--- config.mk ---
export PLATFORM = asap7
export DESIGN_NAME = hazard_ctrl_flat
export DESIGN_NICKNAME = d
export VERILOG_FILES = /design/src/rtl/common_pkg.sv /design/src/rtl/hazard_ctrl_if.sv /design/src/rtl/sat_counter.sv /design/src/rtl/hazard_ctrl.sv /design/src/flat_wrapper.sv
export SDC_FILE = /design/constraint.sdc
export NUM_CORES = 1
export LEC_CHECK = 0
export BUFFER_PORTS_ARGS = -buffer_cell BUFx2_ASAP7_75t_R
export CORE_MARGIN = 3
export CORE_UTILIZATION = 45
export CORNER = WC
export CTS_BUF_LIST = BUFx16f_ASAP7_75t_R
export DETAILED_ROUTE_END_ITERATION = 6
export PLACE_DENSITY = 0.7
export SKIP_LAST_GASP = 1
export SLEW_MARGIN = 20
export SYNTH_ARGS = -nofsm -noshare
export SYNTH_HDL_FRONTEND = slang
export SYNTH_SLANG_ARGS = --single-unit
--- constraint.sdc ---
# times in ps, capacitances in fF
create_clock -name clk -period 1550 [get_ports clk]
set_input_delay 77.5 -clock clk [delete_from_list [all_inputs] [get_ports clk]]
set_output_delay 77.5 -clock clk [all_outputs]
set_load 2 [all_outputs]
--- src/rtl/common_pkg.sv ---
// Shared pipeline types for the 5-stage core: EX control word, hazard
// controller state and the grouped stall/bubble/flush vector.
package common_pkg;

    localparam logic [4:0] REG_ZERO = 5'd0;

    typedef struct packed {
        logic [4:0] write_back_id;
        logic       mem_read;
        logic       reg_write;
    } control_t;

    typedef enum logic {
        RUN      = 1'b0,
        MDU_WAIT = 1'b1
    } hazard_state_e;

    typedef struct packed {
        logic stall_if;
        logic stall_id;
        logic stall_ex;
        logic stall_mem;
        logic bubble_ex;
        logic bubble_wb;
        logic flush_id;
    } stall_vec_t;

    // x0 is hardwired to zero, so a load targeting it can never feed a consumer.
    function automatic logic load_use_hit(
        input control_t   ex,
        input logic [4:0] rs1,
        input logic [4:0] rs2,
        input logic       use1,
        input logic       use2
    );
        return ex.mem_read && ex.reg_write && (ex.write_back_id != REG_ZERO) &&
               ((use1 && (rs1 == ex.write_back_id)) ||
                (use2 && (rs2 == ex.write_back_id)));
    endfunction

endpackage

--- src/rtl/hazard_ctrl_if.sv ---
// Pipeline <-> hazard controller signal bundle; the pipeline side is the
// master, the controller is the slave.
interface hazard_ctrl_if #(
    parameter int unsigned PERF_W = 32
);
    import common_pkg::*;

    control_t          control_ex;
    logic [4:0]        rs_1_id;
    logic [4:0]        rs_2_id;
    logic              uses_rs1_id;
    logic              uses_rs2_id;
    logic              mdu_op_ex;
    logic              mdu_done;
    logic              dmem_req_mem;
    logic              dmem_ready;
    logic              branch_taken_ex;

    logic              stall_if;
    logic              stall_id;
    logic              stall_ex;
    logic              stall_mem;
    logic              bubble_ex;
    logic              bubble_wb;
    logic              flush_id;
    logic              mdu_start;
    logic              mdu_abort;
    logic              mdu_err;
    logic [PERF_W-1:0] stall_cycles;

    modport master (
        output control_ex, rs_1_id, rs_2_id, uses_rs1_id, uses_rs2_id,
               mdu_op_ex, mdu_done, dmem_req_mem, dmem_ready, branch_taken_ex,
        input  stall_if, stall_id, stall_ex, stall_mem, bubble_ex, bubble_wb,
               flush_id, mdu_start, mdu_abort, mdu_err, stall_cycles
    );

    modport slave (
        input  control_ex, rs_1_id, rs_2_id, uses_rs1_id, uses_rs2_id,
               mdu_op_ex, mdu_done, dmem_req_mem, dmem_ready, branch_taken_ex,
        output stall_if, stall_id, stall_ex, stall_mem, bubble_ex, bubble_wb,
               flush_id, mdu_start, mdu_abort, mdu_err, stall_cycles
    );

endinterface

--- src/rtl/sat_counter.sv ---
// Up-counter with synchronous clear that sticks at all-ones instead of wrapping.
module sat_counter #(
    parameter int unsigned W = 8
) (
    input  logic         clk,
    input  logic         rst,
    input  logic         clr,
    input  logic         inc,
    output logic [W-1:0] count
);
    logic [W-1:0] count_d;
    logic [W-1:0] count_q;

    always_comb begin
        count_d = count_q;
        if (clr) begin
            count_d = '0;
        end else if (inc && (count_q != '1)) begin
            count_d = count_q + W'(1);
        end
    end

    always_ff @(posedge clk or negedge rst) begin
        if (!rst) begin
            count_q <= '0;
        end else begin
            count_q <= count_d;
        end
    end

    assign count = count_q;

endmodule

--- src/rtl/hazard_ctrl.sv ---
// Pipeline sequencing controller: stalls, bubbles and flushes for memory wait,
// multi-cycle MDU ops, taken branches and load-use; MDU watchdog and stall counter.
module hazard_ctrl #(
    parameter int unsigned MDU_TIMEOUT = 64,
    parameter int unsigned PERF_W      = 32
) (
    input  logic         clk,
    input  logic         rst,
    hazard_ctrl_if.slave hz
);
    import common_pkg::*;

    localparam int unsigned     WD_W    = $clog2(MDU_TIMEOUT + 1);
    localparam logic [WD_W-1:0] WD_LAST = WD_W'(MDU_TIMEOUT - 1);

    hazard_state_e   state_q, state_d;
    logic            mdu_err_q, mdu_err_d;
    logic [WD_W-1:0] wd_count;
    logic            wd_inc, wd_clr;
    logic            mem_wait, load_use, mdu_hold, start, abort;
    stall_vec_t      sv;

    assign mem_wait = hz.dmem_req_mem & ~hz.dmem_ready;
    assign load_use = load_use_hit(hz.control_ex, hz.rs_1_id, hz.rs_2_id,
                                   hz.uses_rs1_id, hz.uses_rs2_id);

    always_comb begin
        state_d   = state_q;
        mdu_err_d = mdu_err_q;
        sv        = '0;
        start     = 1'b0;
        abort     = 1'b0;
        mdu_hold  = 1'b0;
        wd_inc    = 1'b0;
        wd_clr    = 1'b0;
        // Everything is gated while reset is held so no pulse leaks out mid-reset.
        if (rst) begin
            if (mem_wait) begin
                sv.stall_if  = 1'b1;
                sv.stall_id  = 1'b1;
                sv.stall_ex  = 1'b1;
                sv.stall_mem = 1'b1;
                sv.bubble_wb = 1'b1;
            end else begin
                case (state_q)
                    RUN: begin
                        if (hz.mdu_op_ex) begin
                            start    = 1'b1;
                            mdu_hold = 1'b1;
                            wd_clr   = 1'b1;
                            state_d  = MDU_WAIT;
                        end
                    end
                    MDU_WAIT: begin
                        if (hz.mdu_done) begin
                            state_d = RUN;
                        end else if (wd_count == WD_LAST) begin
                            abort     = 1'b1;
                            mdu_err_d = 1'b1;
                            state_d   = RUN;
                        end else begin
                            mdu_hold = 1'b1;
                            wd_inc   = 1'b1;
                        end
                    end
                    default: state_d = RUN;
                endcase

                // A held EX keeps its branch; a taken branch squashes any load-use consumer.
                if (mdu_hold) begin
                    sv.stall_if = 1'b1;
                    sv.stall_id = 1'b1;
                    sv.stall_ex = 1'b1;
                end else if (hz.branch_taken_ex) begin
                    sv.flush_id  = 1'b1;
                    sv.bubble_ex = 1'b1;
                end else if (load_use) begin
                    sv.stall_if  = 1'b1;
                    sv.stall_id  = 1'b1;
                    sv.bubble_ex = 1'b1;
                end
            end
        end
    end

    always_ff @(posedge clk or negedge rst) begin
        if (!rst) begin
            state_q   <= RUN;
            mdu_err_q <= 1'b0;
        end else begin
            state_q   <= state_d;
            mdu_err_q <= mdu_err_d;
        end
    end

    sat_counter #(.W(WD_W)) u_watchdog (
        .clk   (clk),
        .rst   (rst),
        .clr   (wd_clr),
        .inc   (wd_inc),
        .count (wd_count)
    );

    sat_counter #(.W(PERF_W)) u_stall_perf (
        .clk   (clk),
        .rst   (rst),
        .clr   (1'b0),
        .inc   (sv.stall_if),
        .count (hz.stall_cycles)
    );

    assign hz.stall_if  = sv.stall_if;
    assign hz.stall_id  = sv.stall_id;
    assign hz.stall_ex  = sv.stall_ex;
    assign hz.stall_mem = sv.stall_mem;
    assign hz.bubble_ex = sv.bubble_ex;
    assign hz.bubble_wb = sv.bubble_wb;
    assign hz.flush_id  = sv.flush_id;
    assign hz.mdu_start = start;
    assign hz.mdu_abort = abort;
    assign hz.mdu_err   = mdu_err_q;

endmodule
--- src/flat_wrapper.sv ---
// flat-port wrapper written by rule: the top's interface ports become plain ports
module hazard_ctrl_flat import common_pkg::*;
#(
    parameter int unsigned MDU_TIMEOUT = 64,
    parameter int unsigned PERF_W      = 32
)
  (clk, rst, hz_control_ex, hz_rs_1_id, hz_rs_2_id, hz_uses_rs1_id, hz_uses_rs2_id, hz_mdu_op_ex, hz_mdu_done, hz_dmem_req_mem, hz_dmem_ready, hz_branch_taken_ex, hz_stall_if, hz_stall_id, hz_stall_ex, hz_stall_mem, hz_bubble_ex, hz_bubble_wb, hz_flush_id, hz_mdu_start, hz_mdu_abort, hz_mdu_err, hz_stall_cycles);
  hazard_ctrl_if #(.PERF_W(PERF_W)) hz_i ();
  input  logic clk;
  input  logic rst;
  input wire logic [$bits(hz_i.control_ex)-1:0] hz_control_ex;
  input wire logic [$bits(hz_i.rs_1_id)-1:0] hz_rs_1_id;
  input wire logic [$bits(hz_i.rs_2_id)-1:0] hz_rs_2_id;
  input wire logic [$bits(hz_i.uses_rs1_id)-1:0] hz_uses_rs1_id;
  input wire logic [$bits(hz_i.uses_rs2_id)-1:0] hz_uses_rs2_id;
  input wire logic [$bits(hz_i.mdu_op_ex)-1:0] hz_mdu_op_ex;
  input wire logic [$bits(hz_i.mdu_done)-1:0] hz_mdu_done;
  input wire logic [$bits(hz_i.dmem_req_mem)-1:0] hz_dmem_req_mem;
  input wire logic [$bits(hz_i.dmem_ready)-1:0] hz_dmem_ready;
  input wire logic [$bits(hz_i.branch_taken_ex)-1:0] hz_branch_taken_ex;
  output wire logic [$bits(hz_i.stall_if)-1:0] hz_stall_if;
  output wire logic [$bits(hz_i.stall_id)-1:0] hz_stall_id;
  output wire logic [$bits(hz_i.stall_ex)-1:0] hz_stall_ex;
  output wire logic [$bits(hz_i.stall_mem)-1:0] hz_stall_mem;
  output wire logic [$bits(hz_i.bubble_ex)-1:0] hz_bubble_ex;
  output wire logic [$bits(hz_i.bubble_wb)-1:0] hz_bubble_wb;
  output wire logic [$bits(hz_i.flush_id)-1:0] hz_flush_id;
  output wire logic [$bits(hz_i.mdu_start)-1:0] hz_mdu_start;
  output wire logic [$bits(hz_i.mdu_abort)-1:0] hz_mdu_abort;
  output wire logic [$bits(hz_i.mdu_err)-1:0] hz_mdu_err;
  output wire logic [$bits(hz_i.stall_cycles)-1:0] hz_stall_cycles;
  assign hz_i.control_ex = hz_control_ex;
  assign hz_i.rs_1_id = hz_rs_1_id;
  assign hz_i.rs_2_id = hz_rs_2_id;
  assign hz_i.uses_rs1_id = hz_uses_rs1_id;
  assign hz_i.uses_rs2_id = hz_uses_rs2_id;
  assign hz_i.mdu_op_ex = hz_mdu_op_ex;
  assign hz_i.mdu_done = hz_mdu_done;
  assign hz_i.dmem_req_mem = hz_dmem_req_mem;
  assign hz_i.dmem_ready = hz_dmem_ready;
  assign hz_i.branch_taken_ex = hz_branch_taken_ex;
  assign hz_stall_if = hz_i.stall_if;
  assign hz_stall_id = hz_i.stall_id;
  assign hz_stall_ex = hz_i.stall_ex;
  assign hz_stall_mem = hz_i.stall_mem;
  assign hz_bubble_ex = hz_i.bubble_ex;
  assign hz_bubble_wb = hz_i.bubble_wb;
  assign hz_flush_id = hz_i.flush_id;
  assign hz_mdu_start = hz_i.mdu_start;
  assign hz_mdu_abort = hz_i.mdu_abort;
  assign hz_mdu_err = hz_i.mdu_err;
  assign hz_stall_cycles = hz_i.stall_cycles;
  hazard_ctrl #(.MDU_TIMEOUT(MDU_TIMEOUT), .PERF_W(PERF_W)) u_core (.clk(clk), .rst(rst), .hz(hz_i));
endmodule
==> reports/metrics.yaml, run 1 <==
floorplanning:
  die_h_um: 14.75
  fp.dieW_um: 14.75
  start_util_pct: 47.36
  dieArea_um2: 217.6
  ioPinCount: 68
  core-area_um2: 72.77
  rows: 31
sta:
  report.final.slew_viol_count: 0
  finalSetupViolations: 0
  maxSlewHeadroom_pct: 54.32
  fin_skew_ps: 2.858
  worstMarginPinSlew_ps: 146.2
  post-route-min-period_ps: 674.5
  fin_setup_tns_ps: 0
  hold_viol: 0
  setup_ws_ps: 875.5
  fin_crit_sh_pct: 43.51
  grt_setup_unrepaired: "no"
  fmax_mhz: 1483
worst_setup_path:
  criticalPathCategory: "flip-flop to flip-flop"
  end_kind: "flip-flop"
  critPathSlowestCell: "DFFASRHQNx1"
  path_cells: "OR4x1, OR3x1, OR3x1, OR2x2, OAI21x1, BUFx2, OR3x1, XNOR2x1"
  required_ps: 1572
  crit_arrival_ps: 696
  startpoint_type: "flip-flop"
  critPathMostFrequentCell: "OR3x1"
  slowest_delay_ps: 112
  cp_max_fo: 24
place:
  place_congestion: 0.5238
  port_buffers: 67
  hpwlAfterDp_um: 629.6
  pre_cts_ws_ps: 878.7
final_layout:
  multiInputGateArea_um2: 15.99
  final_nets: 370
  antenna_cells: 0
  nFillCells: 399
  final-seq-area_um2: 15.54
  area_delta_synth_final_pct: 28.38
  utilization_pct: 60.81
  drive_gt1_share_pct: 38.84
clocking:
  insertion_delay_ps: 55
  numCtsBuffers: 5
  cts_max_level: 2
  clock-root-buffer: "BUFx16f"
  clk_pin_slew_ps: 15
  clock_path_buffers: 2
  post_cts_resized: 0
  postCtsHoldBufs: 0
  postCtsSetupBuffers: 0
  cts.sinks: 41
  cts_tree: "built"
run_status:
  status: "completed"
global_route:
  grt_max_degree: 37
  grtUsageTotal_pct: 4.228
  grt_pass1_vias: 2323
  grt_pass1_wl_mm: 1.163
  grt_overflow: 0
power_and_ir_drop:
  p_int_uw: 51.60
  pwr-share-clk_pct: 36.7
  p_per_area_mw_per_mm2: 1679
  p_switching_uw: 22.23
  power_leakage_uw: 0.4804
  p_sw_share_pct: 29.92
  power_frac_comb_pct: 26.2
  pwr-share-seq_pct: 37.0
  ir_drop_uv: 635.0
synthesis:
  synth_top_area_share_pct: 45.09
  synthArstFlopShare_pct: 100.0
  ys_seq_area_share_pct: 45.09
  synthCells: 234
  ys_top_cells_by_area: "DFFASRHQNx1 (45%), XNOR2x2 (12%), INVx1 (5.3%), OR3x1 (5.3%), OR4x1 (5.0%)"
  yosys_warnings: 1
  yosysTopAreaCell: "DFFASRHQNx1"
  synth_flop_cell: "DFFASRHQNx1"
  synth_cell_types: 27
  netlist_area_um2: 34.47
  ys_ff_latch: 41
  avgSynthCellArea_um2: 0.1473
worst_hold_path:
  hp-class: "input pin to asynchronous set/reset pin"
routing:
  m2_length_um: 238
  drt.antenna.violating_nets: 0
  drt-total-wl_um: 755
  drcViolationCount: 0
  drtPass1Iterations: 2
  dr_wl_m3_um: 338
  wl_m4_um: 121
  wl_per_cell_um: 1.855
  routed.top_layer: "M5"
  drt_iter0_drc: 60
  dr_total_vias: 2392
  via_per_inst: 5.877
run:
  maxCapViolations: 0
==> layout make-up <==
type / instances / share of cell area (%)
clock buffers: 5 / 3.624
clock inverters: 3 / 0.3954
inverters: 43 / 4.283
multi-input cells: 141 / 36.15
flip-flops and latches: 41 / 35.12
well taps: 62 / 4.086
tie cells: 41 / 4.053
repair buffers: 71 / 12.29
==> critical path: cells and delay by family, from the launching register on <==
family	cells	cell delay, ps
buf+inv	1	101
compound gates	1	26
xor+xnor	1	36
simple gates	5	358
flops	1	112
==> cells by family after synthesis <==
group | share of synthesized area (%)
simple gates | 21.91
buf+inv | 8.376
flops | 45.09
xor+xnor | 15.06
compound gates | 9.433
other cells | 0.1269
==> Yosys cell counts (5+ instances only) <==
cell type,number
AND2x2,12
AOI21x1,5
DFFASRHQNx1,41
INVx1,42
NOR2x1,11
OA21x2,9
OAI21x1,11
OR3x1,21
OR4x1,17
OR5x1,5
XNOR2x2,26
==> power groups by stage <==
stage	combinational [uW]	sequential [uW]	clock [uW]
global placement	19.4	27.8	0
finish	19.5	27.5	27.3
global route	20.8	27.8	28.6
CTS	19.6	27.5	27.6
detailed placement	19.6	27.8	0
floorplan	15.0	27.1	0
==> cell usage in the layout (no fill, tap or decap), types with 4 or more instances in the layout <==
cell and instances:
BUFx2 69, OA21x2 9, OR3x1 21, INVx1 43, XNOR2x2 26, TIEHIx1 41
AOI21x1 5, DFFASRHQNx1 41, XNOR2x1 4, OR4x1 17, AND4x1 4, NOR2x1 11
BUFx16f 5, AND2x2 12, OAI21x1 11, OR5x1 5
==> sequential cells by signal, summed over array words and instances, names as in the netlist <==
signal,flops
u_core.u_watchdog.count,7
u_core.u_stall_perf.count,32
u_core.hz.mdu_err,1
u_core.state_q,1
==> layer usage <==
layer,vias to the layer above,track usage [%]
M1,940,-
M2,1288,7.308
M3,123,7.939
M4,41,3.599
M5,0,2.071
M6,0,0
M7,-,0
==> path summary, 6_finish.rpt <==
kind | start | endpoint | slack (ps) | cells past startpoint
worst min-delay path | rst | u_core.state_q | 25 | 1
min in group clk | hz_mdu_done | u_core.u_watchdog.count[5] | 63 | 3
worst max-delay path | u_core.u_stall_perf.count[1] | u_core.u_stall_perf.count[30] | 876 | 8
max in group asynchronous | rst | u_core.u_stall_perf.count[11] | 1344 | 4
worst max register to register | u_core.u_stall_perf.count[1] | u_core.u_stall_perf.count[30] | 876 | 8
worst min register to register | u_core.u_watchdog.count[4] | u_core.u_watchdog.count[4] | 86 | 1
==> metrics by stage <==
step	cells	hold WS [ps]	power, uW	cell area (um^2)
after floorplan	274	49.25	42.13	36.22
after global placement	397	84.71	47.15	42.06
after detailed placement	397	86.03	47.41	42.06
after CTS	405	25.68	74.80	43.84
after global routing	407	25.74	77.21	44.25
final	407	25.29	74.31	44.25
(Power assumes the default switching activity.)
==> run 2, diff against run 1 <==
--- a/config.mk
+++ b/config.mk
@@ -11,7 +11,7 @@
 export CORNER = WC
 export CTS_BUF_LIST = BUFx16f_ASAP7_75t_R
 export DETAILED_ROUTE_END_ITERATION = 6
-export PLACE_DENSITY = 0.7
+export PLACE_DENSITY = 0.73
 export SKIP_LAST_GASP = 1
 export SLEW_MARGIN = 20
 export SYNTH_ARGS = -nofsm -noshare
==> constraint.sdc (replaced) <==
# times in ps, capacitances in fF
create_clock -name clk -period 580 [get_ports clk]
set_input_delay 29 -clock clk [delete_from_list [all_inputs] [get_ports clk]]
set_output_delay 29 -clock clk [all_outputs]
set_load 2 [all_outputs]
==> run 2 against run 1 <==
Against the previous run: clock skew increased by 0.90 ps; register-to-register slack got worse by 850 ps; setup slack worse by 850 ps; non-clock buffer count up 11; global-route usage grew 0.11 points; wire length up 2.8%; first-iteration DRC count shrank 48%; clock power grew to 2.7 times the previous value; clock-buffer cell count unchanged.
==> reports/metrics.yaml, run 2 (synthesized netlist as in run 1, its figures left out) <==
run_status:
  status: "completed"  # unchanged
final_layout:
  final_cells: 418  # was 407
  final_common_cell: "BUFx2"  # unchanged
  largest_reg_flops: 32  # unchanged
  antenna_cells: 0  # unchanged
  drive_gt1_share_pct: 41.01  # was 38.84%
  area_delta_synth_final_pct: 30.03  # was 28.38%
  most-common-layout-cells: "BUFx2 (82), INVx1 (42), DFFASRHQNx1 (41), TIEHIx1 (41), XNOR2x2 (26)"  # was BUFx2 (69), INVx1 (43), DFFASRHQNx1 (41), TIEHIx1 (41), XNOR2x2 (26)
  final_nets: 381  # was 370
place:
  pre_cts_ws_ps: 26.95  # was 878.7 ps
  dp_cells: 409  # was 397
  hpwlAfterDp_um: 666.9  # was 629.6 um
  port_buffers: 67  # unchanged
  place_congestion: 0.5389  # was 0.5238
sta:
  fin_setup_tns_ps: 0  # unchanged
  report.final.slew_viol_count: 0  # unchanged
  setup_ws_ps: 22.34  # was 875.5 ps
  finalSetupViolations: 0  # unchanged
  maxSlewHeadroom_pct: 43.15  # was 54.32%
  hold_viol: 0  # unchanged
  fmax_mhz: 1793  # was 1483 MHz
  fin_crit_sh_pct: 96.15  # was 43.51%
  fin_skew_ps: 3.759  # was 2.858 ps
  grt_setup_unrepaired: "no"  # unchanged
  post-route-min-period_ps: 557.7  # was 674.5 ps
  worstMarginPinSlew_ps: 181.9  # was 146.2 ps
routing:
  dr_total_vias: 2480  # was 2392
  drt.antenna.violating_nets: 0  # unchanged
  drt_iter0_drc: 31  # was 60
  wl_per_cell_um: 1.856  # was 1.855 um
  drt-total-wl_um: 776  # was 755 um
  via_per_inst: 5.933  # was 5.877
  drtPass1Iterations: 2  # unchanged
  drcViolationCount: 0  # unchanged
clocking:
  clock-root-buffer: "BUFx16f"  # unchanged
  cts_tree: "built"  # unchanged
  clk_pin_slew_ps: 15  # about the same
  cts_max_level: 2  # unchanged
  insertion_delay_ps: 56  # was 55 ps
  numCtsBuffers: 5  # unchanged
  cts.sinks: 41  # unchanged
  post_cts_resized: 0  # unchanged
  clock_path_buffers: 2  # unchanged
worst_setup_path:
  startpoint_type: "flip-flop"  # unchanged
  required_ps: 602  # was 1572 ps
  cp_max_fo: 13  # was 24
  slowest_delay_ps: 102  # was 112 ps
  criticalPathCategory: "flip-flop to flip-flop"  # unchanged
  end_kind: "flip-flop"  # unchanged
  regToRegStartpoint: "u_core.u_stall_perf.count[12]"  # was u_core.u_stall_perf.count[1]
  crit_start: "u_core.u_stall_perf.count[12]"  # was u_core.u_stall_perf.count[1]
  ff2ff_setup_slack_ps: 22  # was 876 ps
  critPathSlowestCell: "DFFASRHQNx1"  # unchanged
  path_cells: "OR4x1, OR4x1, OR3x1, OR2x2, OAI21x1, BUFx2, OR3x1, XNOR2x2"  # was OR4x1, OR3x1, OR3x1, OR2x2, OAI21x1, BUFx2, OR3x1, XNOR2x1
  crit_arrival_ps: 580  # was 696 ps
global_route:
  grtUsageTotal_pct: 4.336  # was 4.228%
  grt_overflow: 0  # unchanged
  grt_pass1_wl_mm: 1.193  # was 1.163 mm
  grt_pass1_vias: 2367  # was 2323
  grt_max_degree: 27  # was 37
floorplanning:
  fp.dieW_um: 14.75  # unchanged
  die_h_um: 14.75  # unchanged
  start_util_pct: 47.36  # unchanged
  ioPinCount: 68  # unchanged
  core-area_um2: 72.77  # unchanged
  rows: 31  # unchanged
  dieArea_um2: 217.6  # unchanged
run:
  maxCapViolations: 0  # unchanged
power_and_ir_drop:
  power_leakage_uw: 0.4906  # was 0.4804 uW
  power_uw: 201.9  # was 74.31 uW
  ir_drop_uv: 1586  # was 635.0 uV
  p_per_area_mw_per_mm2: 4504  # was 1679 mW/mm^2
worst_hold_path:
  hp-class: "input pin to asynchronous set/reset pin"  # unchanged
[run 2: cell count changes in the layout (fill, tap and decap cells not counted)]
cell and change:
BUFx2 +13, BUFx10 -2, INVx1 -1, INVx3 +1
[run 2: layout make-up]
cell class,instances,area (um^2)
repair buffers,82,5.978
tie cells,41,1.793
multi-input cells,141,15.99
flip-flops and latches,41,15.54
clock inverters,3,0.2041
well taps,62,1.808
inverters,43,1.895
clock buffers,5,1.604
fillers,390,27.95
[run 2: metrics by stage]
| step | hold WS (ps) | utilization (%) | area (um^2) |
|---|---|---|---|
| finish | 2.446 | 61.59 | 44.82 |
| global route | 5.140 | 61.59 | 44.82 |
| CTS | 3.553 | 61.59 | 44.82 |
| detailed placement | 37.45 | 59.01 | 42.94 |
| global placement | 37.40 | 59.01 | 42.94 |
| floorplan | 0.7522 | - | 36.22 |
[run 2: routing by layer]
| metal | up-vias | share of wire, % | wire length, um | track usage [%] |
|---|---|---|---|---|
| M2 | 1313 | 32 | 247 | 8.034 |
| M7 | - | 0 | 0 | 0 |
| M5 | 0 | 12 | 94 | 3.210 |
| M4 | 50 | 12 | 91 | 2.424 |
| M1 | 963 | - | - | - |
| M6 | 0 | 0 | 0 | 0 |
| M3 | 154 | 44 | 343 | 7.828 |
[run 2: path summary, 6_finish.rpt]
| check | endpoint | cells after the start |
|---|---|---|
| worst max-delay path | u_core.u_stall_perf.count[7] | 8 |
| worst min-delay path | u_core.state_q | 2 |
| worst max register to register | u_core.u_stall_perf.count[7] | 8 |
| worst min register to register | u_core.u_watchdog.count[4] | 1 |
| max in group asynchronous | u_core.u_stall_perf.count[5] | 3 |
| min in group clk | u_core.u_watchdog.count[5] | 3 |
[run 2: critical path: cells and delay by family (launching register included)]
| kind | cells | cell delay [ps] |
|---|---|---|
| buffers and inverters | 1 | 65 |
| DFF | 1 | 102 |
| AOI/OAI and AO/OA | 1 | 17 |
| xor gates and xnor gates | 1 | 37 |
| and+or+nand+nor | 5 | 302 |
[run 2: what timing repair did]
| item | 4_1_cts | 5_1_grt |
|---|---|---|
| hold buffers | 1 | 0 |
| hold endpoints to repair | 4 | 0 |
| endpoints found under the setup margin | 0 | 0 |
| setup buffers | 0 | 0 |
[run 2: power breakdown]
group	total, uW	switching (uW)	internal, uW
clock	74.0	26.0	47.9
sequential	70.7	7.56	63.0
combinational	57.2	27.5	29.3
